===== src/rtl/mod_addsub_precompute.sv =====
// ---------------------------------------------------------------------------
// mod_addsub_precompute
//
// Second stage of the modular adder/subtractor. Each operation passes through
// two register stages. S1 holds the raw sum/difference with its carry/borrow.
// S2 holds both candidate results and the flag that tells the downstream
// chooser which candidate is the reduced result.
//
// Ports
//   clk              rising-edge clock
//   rst_n            synchronous active-low reset
//   in_valid         upstream offers an operation
//   in_ready         an offered operation is taken this cycle
//   op               0 = x+y mod m, 1 = x-y mod m
//   x, y             operands (nominally < m)
//   m                modulus (nominally >= 1)
//   out_valid        v/w/condition_result hold a valid result
//   out_ready        downstream takes the result this cycle
//   v                uncorrected result
//   w                modulus-corrected result
//   condition_result 1 = final result is w, 0 = final result is v
// ---------------------------------------------------------------------------
module mod_addsub_precompute #(
  parameter int WIDTH = 4
) (
  input  logic             clk,
  input  logic             rst_n,
  input  logic             in_valid,
  output logic             in_ready,
  input  logic             op,
  input  logic [WIDTH-1:0] x,
  input  logic [WIDTH-1:0] y,
  input  logic [WIDTH-1:0] m,
  output logic             out_valid,
  input  logic             out_ready,
  output logic [WIDTH-1:0] v,
  output logic [WIDTH-1:0] w,
  output logic             condition_result
);

  logic             s1Valid_q, s1Valid_d;
  logic             s1Op_q, s1Op_d;
  logic [WIDTH-1:0] s1M_q, s1M_d;
  logic [WIDTH:0]   s1Raw_q, s1Raw_d;

  logic             s2Valid_q, s2Valid_d;
  logic [WIDTH-1:0] s2V_q, s2V_d;
  logic [WIDTH-1:0] s2W_q, s2W_d;
  logic             s2Cond_q, s2Cond_d;

  logic             s2Adv;
  logic             s1Adv;
  logic [WIDTH:0]   rawValue;

  // A stage may load whenever it is empty or the stage after it is moving.
  // in_ready therefore follows out_ready combinationally through both stages.
  assign s2Adv    = !s2Valid_q || out_ready;
  assign s1Adv    = !s1Valid_q || s2Adv;
  assign in_ready = s1Adv;

  // The raw value is one bit wider than the operands. For add the extra bit
  // is the carry; for subtract it is the two's-complement borrow.
  always_comb begin
    if (op) begin
      rawValue = {1'b0, x} - {1'b0, y};
    end else begin
      rawValue = {1'b0, x} + {1'b0, y};
    end
  end

  // S1 next state: take new data only when an operation is offered. When the
  // stage advances with nothing offered, only the valid bit clears.
  always_comb begin
    s1Valid_d = s1Valid_q;
    s1Op_d    = s1Op_q;
    s1M_d     = s1M_q;
    s1Raw_d   = s1Raw_q;
    if (s1Adv) begin
      s1Valid_d = in_valid;
      if (in_valid) begin
        s1Op_d  = op;
        s1M_d   = m;
        s1Raw_d = rawValue;
      end
    end
  end

  // S2 next state: form both candidates from S1. For add, the comparison is
  // done at full raw width so a carry-out always selects the corrected value.
  // For subtract, a borrow means the difference went negative and needs +m.
  always_comb begin
    s2Valid_d = s2Valid_q;
    s2V_d     = s2V_q;
    s2W_d     = s2W_q;
    s2Cond_d  = s2Cond_q;
    if (s2Adv) begin
      s2Valid_d = s1Valid_q;
      if (s1Valid_q) begin
        s2V_d = s1Raw_q[WIDTH-1:0];
        if (s1Op_q) begin
          s2W_d    = s1Raw_q[WIDTH-1:0] + s1M_q;
          s2Cond_d = s1Raw_q[WIDTH];
        end else begin
          s2W_d    = s1Raw_q[WIDTH-1:0] - s1M_q;
          s2Cond_d = (s1Raw_q >= {1'b0, s1M_q});
        end
      end
    end
  end

  // Pipeline registers. Reset discards anything in flight and zeroes the data
  // so the outputs read as zero until new work arrives.
  always_ff @(posedge clk) begin
    if (!rst_n) begin
      s1Valid_q <= 1'b0;
      s1Op_q    <= 1'b0;
      s1M_q     <= '0;
      s1Raw_q   <= '0;
      s2Valid_q <= 1'b0;
      s2V_q     <= '0;
      s2W_q     <= '0;
      s2Cond_q  <= 1'b0;
    end else begin
      s1Valid_q <= s1Valid_d;
      s1Op_q    <= s1Op_d;
      s1M_q     <= s1M_d;
      s1Raw_q   <= s1Raw_d;
      s2Valid_q <= s2Valid_d;
      s2V_q     <= s2V_d;
      s2W_q     <= s2W_d;
      s2Cond_q  <= s2Cond_d;
    end
  end

  assign out_valid        = s2Valid_q;
  assign v                = s2V_q;
  assign w                = s2W_q;
  assign condition_result = s2Cond_q;

endmodule


===== config.mk =====
export PLATFORM = asap7
export DESIGN_NAME = mod_addsub_precompute
export DESIGN_NICKNAME = d
export VERILOG_FILES = /design/src/rtl/mod_addsub_precompute.sv
export SDC_FILE = /design/constraint.sdc
export NUM_CORES = 1
export LEC_CHECK = 0
export ABC_AREA = 1
export BUFFER_PORTS_ARGS = -buffer_cell BUFx3_ASAP7_75t_R
export CORE_MARGIN = 1.2
export CORE_UTILIZATION = 40
export CORNER = TC
export DETAILED_ROUTE_END_ITERATION = 8
export SYNTH_ARGS = -nofsm -noshare
export SYNTH_HDL_FRONTEND = slang
export SYNTH_SLANG_ARGS = --single-unit

===== constraint.sdc =====
# times in ps, capacitances in fF
create_clock -name clk -period 620 [get_ports clk]
set_input_delay 31 -clock clk [delete_from_list [all_inputs] [get_ports clk]]
set_output_delay 31 -clock clk [all_outputs]
set_load 2 [all_outputs]

==> results of run 1 <==
[repair_timing]
action,4_1_cts,5_1_grt
hold buffers,4,0
setup endpoints to repair,0,0
endpoints found under the hold margin,4,0
[cells by family after synthesis]
group	synth area share [%]
AO/OA/AOI/OAI	35.1
XOR/XNOR	6.10
adder cells (fa/ha/maj)	4.44
buffers and inverters	10.5
flip-flops	33.3
AND/OR/NAND/NOR	10.5
[final cells by class]
cell class	instances	share of cell area [%]
multi-input combinational	92	46.2
clock buffer	4	1.30
inverter	35	6.98
timing repair buffer	31	11.9
sequential	21	27.4
tap	48	6.26
[power groups by stage]
stage	Sequential (W)	Clock, W	Combinational [W]
finish	0.0000461	0.0000190	0.0000337
global placement	0.0000478	0	0.0000332
floorplan	0.0000475	0	0.0000269
detailed placement	0.0000478	0	0.0000335
global route	0.0000463	0.0000203	0.0000357
CTS	0.0000461	0.0000192	0.0000341
[per-stage QoR]
step	power, W	instance area (sq um)	setup slack, ps	hold WS [ps]
after global placement	0.0000810	21.8	280	52.8
after global routing	0.000102	22.4	267	3.18
final	0.0000988	22.4	277	4.99
after CTS	0.0000994	22.4	277	5.08
after detailed placement	0.0000813	21.8	276	53.4
after floorplan	0.0000745	18.4	287	41.7
[flip-flops by register name, summed over array words and instances, names as in the netlist]
name,cells
s1Op_q,1
w,4
v,4
s1Raw_q,5
condition_result,1
s1M_q,4
out_valid,1
s1Valid_q,1
[cell usage in the layout, fill, tap and decap left out]
cell type   n
INVx1      33
OA21x2     30
BUFx3      27
DFFHQNx1   21
AO21x1     11
AOI21x1    11
BUFx2       8
NAND2x1     7
NOR2x1      5
XOR2x2      5
AND2x2      4
OAI21x1     4
FAx1        4
INVx2       2
XNOR2x2     2
OA211x2     2
NOR2x2      2
NOR3x1      1
AOI211x1    1
AOI22x1     1
AO22x1      1
OR2x2       1
[metal layers]
layer	routed length [um]	vias up
M1	-	537
M2	106	645
M3	154	48
M4	23	15
M5	14	0
M6	0	0
M7	0	-
[worst max-delay path: stages (launching register included)]
cell and delay, ps:
DFFHQNx1 72, INVx1 23, OA21x2 32, OA21x2 19, AO21x1 27, FAx1 24, INVx1 18, FAx1 25
XNOR2x2 42, XOR2x2 32, OA21x2 20
[how the worst max path moves through the flow]
stage	endpoint	depth (start not counted)	start	slack, ps
floorplan	w[3]	10	s1M_q[0]	287
global placement	w[3]	10	s1M_q[0]	280
detailed placement	w[3]	10	s1M_q[0]	276
CTS	w[3]	10	s1M_q[0]	277
global route	w[3]	10	s1M_q[0]	267
finish	w[3]	10	s1M_q[0]	277
==> results.toml, run 1 <==
[status]
status = "finished clean"

[cells_and_area]
fin_cells = 231
nets = 205
area_delta_synth_final_pct = 21.6
n_fill_cell = 228
drive_above_1_share_pct = 45.4
multi_input_area_sq_um = 10.3
post-route-util_pct = 51.5
seqCellArea_sq_um = 6.12
antenna_cells = 0

[floorplanning]
die_area_sq_um = 84.3
die_y_um = 9.18
die_w_um = 9.18
rows = 24
ios = 28
start_util_pct = 42.4
core-area_sq_um = 43.4

[sta]
final.setup.tns_ps = 0
grt_setup_unrepaired = "no"
setup_violations = 0
fmax_mhz = 2920
drv_slew = 0
min_period_ps = 343
slew_headroom_pct = 72.4
finalHoldViolCount = 0
finalCritPeriodShare_pct = 55.3
tightest_slew_ps = 88.4
fin_worst_skew_ps = 3.95

[detailed_routing]
wl_per_cell_um = 1.29
vias_per_cell = 5.39
vias = 1245
wirelength_um = 299
first_pass_iters = 2
antenna_left = 0
drtIter0Drc = 35
drcViolationCount = 0

[global_route]
m2_usage_pct = 8.30
gr-total-overflow = 0
grt_usage_pct = 4.63
grt_pass1_vias = 1269
top_usage_layer = "M3"
grt_util_m4_pct = 1.28
grt_max_degree = 18
m3_usage_pct = 10.1
grt_pass1_wl_um = 514

[clocking]
cts_resized = 0
clk_pin_slew_worst_paths_ps = 36
cts_tree = "built"
cts_buffers = 3
clock-sinks = 21
ctsLongestPathBuffers = 2
cts.htree.levels = 1
cts_setup_buffers = 0
clockRootBuffer = "BUFx2"
clk_latency_ps = 48

[worst_setup_path]
crit_path_start_kind = "flop"
cp_max_fo = 4
end_kind = "flop"
reg2reg_depth = 10
path_class = "reg2reg"
arrival_ps = 383
r2r_slack_ps = 277
r2r-start = "s1M_q[0]"
rr_endpoint = "w[3]"
worstPathRequired_ps = 660

[synth]
yosys.cell_count.top_type = "INVx1"
synth_top_area_cell = "DFFHQNx1"
async_flop_share_pct = 0
syn-cell-area_sq_um = 18.4
avgSynthCellArea_sq_um = 0.121
synth-seq-area-share_pct = 33.3
yosysTopAreaCellShare_pct = 33.3
synth_top_cells_by_area = "DFFHQNx1 33%, OA21x2 17%, INVx1 7.8%"
synthCells = 152
syn_nets = 173
yosys-top-cells-count = "33 x INVx1, 30 x OA21x2, 21 x DFFHQNx1"
synth.distinct_cells = 23
yosys_register_bits = 21
ys.flop_type = "DFFHQNx1"
synth_warnings = 1

[power]
comb_power_share_pct = 34.1
p_leak_nw = 18.0
p_switching_w = 0.0000304
clkPwrFrac_pct = 19.2
ir_drop_v = 0.000879
cellPowerDensity_nw_per_um2 = 4420
swShare_pct = 30.8
p_int_w = 0.0000684
power.share.sequential_pct = 46.6

[min_path]
min_to = "s1Op_q"
hold_path_depth = 2
min_from = "op"
hold_class = "in2reg"

[flow_run]
maxCapViolCount = 0

[placed_design]
place.port_buffers = 27
post-place-cells = 223
hpwl_um = 249
gp_congestion = 0.486
(Power assumes the default switching activity.)
==> run 2: changes to the inputs <==
- clock period: 620 -> 310 ps (I/O delays scaled with it)
==> run 2 against run 1 <==
  * The flow now finishes with violations (negative setup slack)
  * Critical path depth unchanged
  * Register-to-register slack lost 280 ps
  * Sequential cell count stayed put
  * Worst setup slack got worse by 280 ps
  * Non-clock buffer count rose by 14
  * Final area increased by 5.0%
  * Die area did not move
  * Wire length shrank 0.33%
  * Worst hold slack better by 2.0 ps
  * Global-route usage about the same
  * Sequential power up 99%
  * Clock skew is 0.39 ps lower
  * Critical path type unchanged
  * Highest routed layer unchanged
==> results.toml, run 2 (synthesis gave the netlist of run 1 again) <==
[status]
status = "finished with violations"
violations = "negative setup slack"

[cells_and_area]
final_common_cell = "BUFx3"
fin_cells = 245
largest_reg_flops = 5
post-route-util_pct = 54.1
area_delta_synth_final_pct = 27.7
antenna_cells = 0
top_register = "s1Raw_q"
final_cell_mix = "33 x BUFx3, 32 x INVx1, 30 x OA21x2, 21 x DFFHQNx1, 16 x BUFx2"
nets = 219
drive_above_1_share_pct = 49.7

[clocking]
cts.htree.levels = 1
cts_tree = "built"
clockRootBuffer = "BUFx2"
ctsLongestPathBuffers = 2
clk_pin_slew_worst_paths_ps = 35
cts_buffers = 3
clk_latency_ps = 47
clock-sinks = 21

[power]
comb_power_share_pct = 35.9
ir_drop_v = 0.00169
swShare_pct = 30.0
p_leak_nw = 19.4
cellPowerDensity_nw_per_um2 = 8540
p_switching_w = 0.0000602
clkPwrFrac_pct = 18.3
p_int_w = 0.000140
power.share.sequential_pct = 45.7

[detailed_routing]
drtIter0Drc = 15
vias_per_cell = 5.33
wirelength_um = 298
drcViolationCount = 0
wl_m3_um = 154
wl_m2_um = 110
first_pass_iters = 2
vias = 1305
dr_wl_m4_um = 17
wl_per_cell_um = 1.22
antenna_left = 0

[sta]
finalHoldViolCount = 0
setup_violations = 1
min_period_ps = 316
fin_worst_skew_ps = 3.56
slew_headroom_pct = 72.5
drv_slew = 0
fmax_mhz = 3170
finalCritPeriodShare_pct = 102
tightest_slew_ps = 88.1
layout_setup_ws_ps = -5.76
grt_setup_unrepaired = "yes"

[global_route]
grt_max_degree = 18
grt_pass1_vias = 1319
grt_pass1_wl_um = 515
grt_usage_pct = 4.60
gr-total-overflow = 0

[worst_setup_path]
end_kind = "flop"
crit_buf_inv = 2
cp-startpoint = "s1M_q[1]"
slowest_delay_ps = 61
r2r-start = "s1M_q[1]"
path_delay_family = "compound AO/OA/AOI/OAI gates"
cp_max_fo = 2
worstPathRequired_ps = 346
path_class = "reg2reg"
crit_chain = "INVx1, OA21x2, OA21x2, AO21x1, FAx1, INVx1, FAx1, XNOR2x2, XOR2x2, OA21x2"
crit_path_start_kind = "flop"
arrival_ps = 352
slowest_stage = "DFFHQNx1"
path_common_cell = "OA21x2"

[floorplanning]
rows = 24
start_util_pct = 42.4
die_w_um = 9.18
die_area_sq_um = 84.3
ios = 28
die_y_um = 9.18
core-area_sq_um = 43.4

[placed_design]
hpwl_um = 253
post-place-ws_ps = -12.7
place.port_buffers = 27
gp_congestion = 0.487
post-place-cells = 228

[flow_run]
maxCapViolCount = 0

[min_path]
hold_class = "in2reg"
min_from = "y[3]"
run 2: cell types whose count changed in the layout (fill, tap and decap cells not counted), sizes merged:
cell	previous run	this run
BUF	35	49
run 2: per-stage QoR:
step                TNS [ps]  power [W]  instance area (sq um)  hold slack (ps)
global placement       -7.33   0.000164                   22.2             41.8
detailed placement     -12.7   0.000165                   22.2             41.9
global route           -18.9   0.000208                   23.5             4.73
finish                 -5.76   0.000201                   23.5             7.01
CTS                    -2.79   0.000201                   23.3             1.05
floorplan              -17.1   0.000149                   18.4             26.2
run 2: final cells by class:
type                            instances  area (sq um)
Fill cell                             256          19.9
Inverter                               35          1.57
Clock buffer                            4         0.292
Tap cell                               48          1.40
Multi-Input combinational cell         92          10.3
Sequential cell                        21          6.12
Timing Repair Buffer                   45          3.76
run 2: final timing paths:
path | slack, ps | endpoint | cells after the start
worst max-delay path | -6 | w[3] | 10
worst min-delay path | 7 | s1Raw_q[4] | 4
worst max register to register | -6 | w[3] | 10
worst min register to register | 51 | w[2] | 1
run 2: worst reg2reg max path, delay by kind of cell, from the launching register on:
| family | cells | stage delay [ps] |
|---|---|---|
| adder cells (fa/ha/maj) | 2 | 47 |
| XOR/XNOR | 2 | 73 |
| buffers and inverters | 2 | 34 |
| AO/OA/AOI/OAI | 4 | 91 |
| flip-flops | 1 | 61 |
run 2: metal layers:
metal / share of wire [%] / GRT usage, %
M4: 5.7 / 1.43
M3: 52 / 9.92
M6: 0 / 0
M7: 0 / 0
M2: 37 / 8.38
M5: 5.0 / 2.47
run 2: what timing repair did:
action | 4_1_cts | 5_1_grt
gates resized for setup | 0 | 0
pin swaps | 1 | 0
setup buffers | 1 | 0
endpoints found under the hold margin | 7 | 3
endpoints found under the setup margin | 1 | 1
hold buffers | 9 | 3
run 2: power by group through the flow:
stage          clock network, W   logic, W  registers, W
2_1_floorplan                 0  0.0000537     0.0000951
3_3_place_gp                  0  0.0000688     0.0000952
3_5_place_dp                  0  0.0000694     0.0000953
4_1_cts               0.0000376  0.0000722     0.0000917
5_1_grt               0.0000400  0.0000760     0.0000921
6_report              0.0000368  0.0000721     0.0000917
==> run 3: changes to the inputs <==
- ABC_AREA: 1 -> 0
==> run 3 against run 2 <==
  * The flow still finishes with violations (negative setup slack)
  * Global-route usage grew 0.37 points
  * Sequential share of layout area down 0.30 points
  * Final area is 1.2% higher
  * Core utilization shrank 0.23 points
  * Critical path type unchanged
==> results.toml, run 3 <==
[clocking]
cts.htree.levels = 1
cts_tree = "built"
clockRootBuffer = "BUFx2"
ctsLongestPathBuffers = 2
cts_resized = 0
clk_pin_slew_worst_paths_ps = 36
clk_latency_ps = 47
clock-sinks = 21
cts_buffers = 3

[power]
power.share.sequential_pct = 44.9
comb_power_share_pct = 36.7
swShare_pct = 29.4
clkPwrFrac_pct = 18.5
ir_drop_v = 0.00149
p_switching_w = 0.0000596
cellPowerDensity_nw_per_um2 = 8520
p_leak_nw = 19.8
p_int_w = 0.000143

[synth]
yosys-top-cells-count = "25 x INVx1, 21 x DFFHQNx1, 19 x OA211x2"
synthCells = 148
yosys.cell_count.top_type = "INVx1"
async_flop_share_pct = 0
synth_top_cells_by_area = "DFFHQNx1 33%, OA211x2 12%, NAND2x1 7.0%"
synth_top_area_cell = "DFFHQNx1"
syn_nets = 169
synth_warnings = 1
yosys_register_bits = 21
yosysTopAreaCellShare_pct = 32.6
synth-seq-area-share_pct = 32.6
ys.flop_type = "DFFHQNx1"
avgSynthCellArea_sq_um = 0.127
synth.distinct_cells = 28
syn-cell-area_sq_um = 18.8

[cells_and_area]
antenna_cells = 0
post-route-util_pct = 53.9
nets = 213
final_common_cell = "BUFx3"
n_fill_cell = 236
area_delta_synth_final_pct = 26.4
drive_above_1_share_pct = 50.8
seqCellArea_sq_um = 6.12
largest_reg_flops = 5
top_register = "s1Raw_q"
multi_input_area_sq_um = 10.9
fin_cells = 239
final_cell_mix = "39 x BUFx3, 25 x INVx1, 21 x DFFHQNx1, 19 x OA211x2, 15 x NAND2x1"

[detailed_routing]
wirelength_um = 311
antenna_left = 0
vias_per_cell = 5.46
vias = 1304
first_pass_iters = 3
wl_per_cell_um = 1.30
drcViolationCount = 0
drtIter0Drc = 21

[worst_setup_path]
cp_max_fo = 2
worstPathRequired_ps = 346
slowest_stage = "DFFHQNx1"
path_class = "reg2reg"
crit_chain = "INVx1, AND2x2, XNOR2x2, FAx1, INVx1, FAx1, XNOR2x2, XNOR2x2, XNOR2x2, NAND2x1, OA211x2"
end_kind = "flop"
slowest_delay_ps = 60
path_common_cell = "XNOR2x2"
arrival_ps = 394
crit_path_start_kind = "flop"

[placed_design]
hpwl_um = 259
post-place-cells = 227
place.port_buffers = 27
gp_congestion = 0.487

[global_route]
gr-total-overflow = 0
grt_pass1_wl_um = 557
grt_pass1_vias = 1344
grt_usage_pct = 4.97
grt_max_degree = 22

[floorplanning]
rows = 24
die_w_um = 9.26
ios = 28
die_area_sq_um = 85.7
start_util_pct = 42.7
die_y_um = 9.26
core-area_sq_um = 44.1

[sta]
tightest_slew_ps = 92.1
drv_slew = 0
finalHoldViolCount = 0
fmax_mhz = 2790
setup_violations = 1
grt_setup_unrepaired = "yes"
finalCritPeriodShare_pct = 115
slew_headroom_pct = 71.2
min_period_ps = 358
fin_worst_skew_ps = 3.93
layout_setup_ws_ps = -48.0

[flow_run]
maxCapViolCount = 0

[status]
status = "finished with violations"
violations = "negative setup slack"

[min_path]
hold_class = "in2reg"
run 3: changes by cell type in the layout (fill, tap and decap cells not counted), sizes merged, moves of 6 or more:
cell   delta
NAND2     +8
OA21     -25
AO21      -9
INV      -10
OA211    +17
XNOR2     +6
AOI21    -10
OR3       +9
run 3: cell type report:
class / instances / share of cell area (%)
multi-input combinational: 95 / 46.0
sequential: 21 / 25.8
timing repair buffer: 46 / 16.5
tap: 48 / 5.89
inverter: 25 / 4.60
clock buffer: 4 / 1.23
run 3: metrics by stage:
step | worst slack [ps] | TNS [ps] | cell area, sq um | hold slack (ps) | power, W
global route | -62.7 | -62.7 | 23.8 | 5.14 | 0.000211
detailed placement | -45.0 | -45.0 | 22.9 | 44.7 | 0.000168
floorplan | -56.5 | -56.5 | 18.8 | 26.4 | 0.000150
global placement | -40.6 | -40.6 | 22.9 | 44.4 | 0.000167
finish | -48.0 | -48.0 | 23.8 | 10.0 | 0.000202
CTS | -48.0 | -48.0 | 23.7 | 8.44 | 0.000204
run 3: final timing paths:
| path | start | end | slack (ps) | cells past startpoint |
|---|---|---|---|---|
| setup / recovery | s1M_q[0] | w[3] | -48 | 11 |
| hold / removal | out_ready | out_valid | 10 | 3 |
| setup reg to reg | s1M_q[0] | w[3] | -48 | 11 |
| hold reg to reg | w[1] | w[1] | 75 | 2 |
run 3: logic make-up after synthesis:
family,Yosys count,synth area share (%)
simple gates,45,22.1
compound gates,36,23.2
buf+inv,32,9.30
flops,21,32.6
xor+xnor,10,8.53
fa+ha+maj,4,4.34
run 3: repair_timing:
item	in CTS	in global routing
setup buffers	0	1
endpoints found under the setup margin	1	1
hold buffers	7	0
hold endpoints to repair	6	0
pin swaps	0	6
cloned	0	0
run 3: metal layers:
layer  global-route usage, %  wire length (um)  vias to the layer above
M4                      1.22                18                       15
M3                      9.85               150                       47
M6                         0                 0                        0
M5                      2.73                15                        0
M2                      10.4               127                      676
M7                         0                 0                        -
M1                         -                 -                      566
run 3: worst max-delay path: cells and delay by family, from the launching register on:
kind | cells | cell delay [ps]
AOI/OAI and AO/OA | 1 | 29
xor gates and xnor gates | 4 | 141
adders and majority gates | 2 | 49
buffers and inverters | 2 | 35
DFF | 1 | 60
and+or+nand+nor | 2 | 32
run 3: power by group through the flow:
stage | Sequential (W) | Clock (W) | Combinational, W
3_3_place_gp | 0.0000942 | 0 | 0.0000727
5_1_grt | 0.0000912 | 0.0000409 | 0.0000788
4_1_cts | 0.0000908 | 0.0000384 | 0.0000749
2_1_floorplan | 0.0000949 | 0 | 0.0000547
6_report | 0.0000908 | 0.0000374 | 0.0000743
3_5_place_dp | 0.0000943 | 0 | 0.0000733
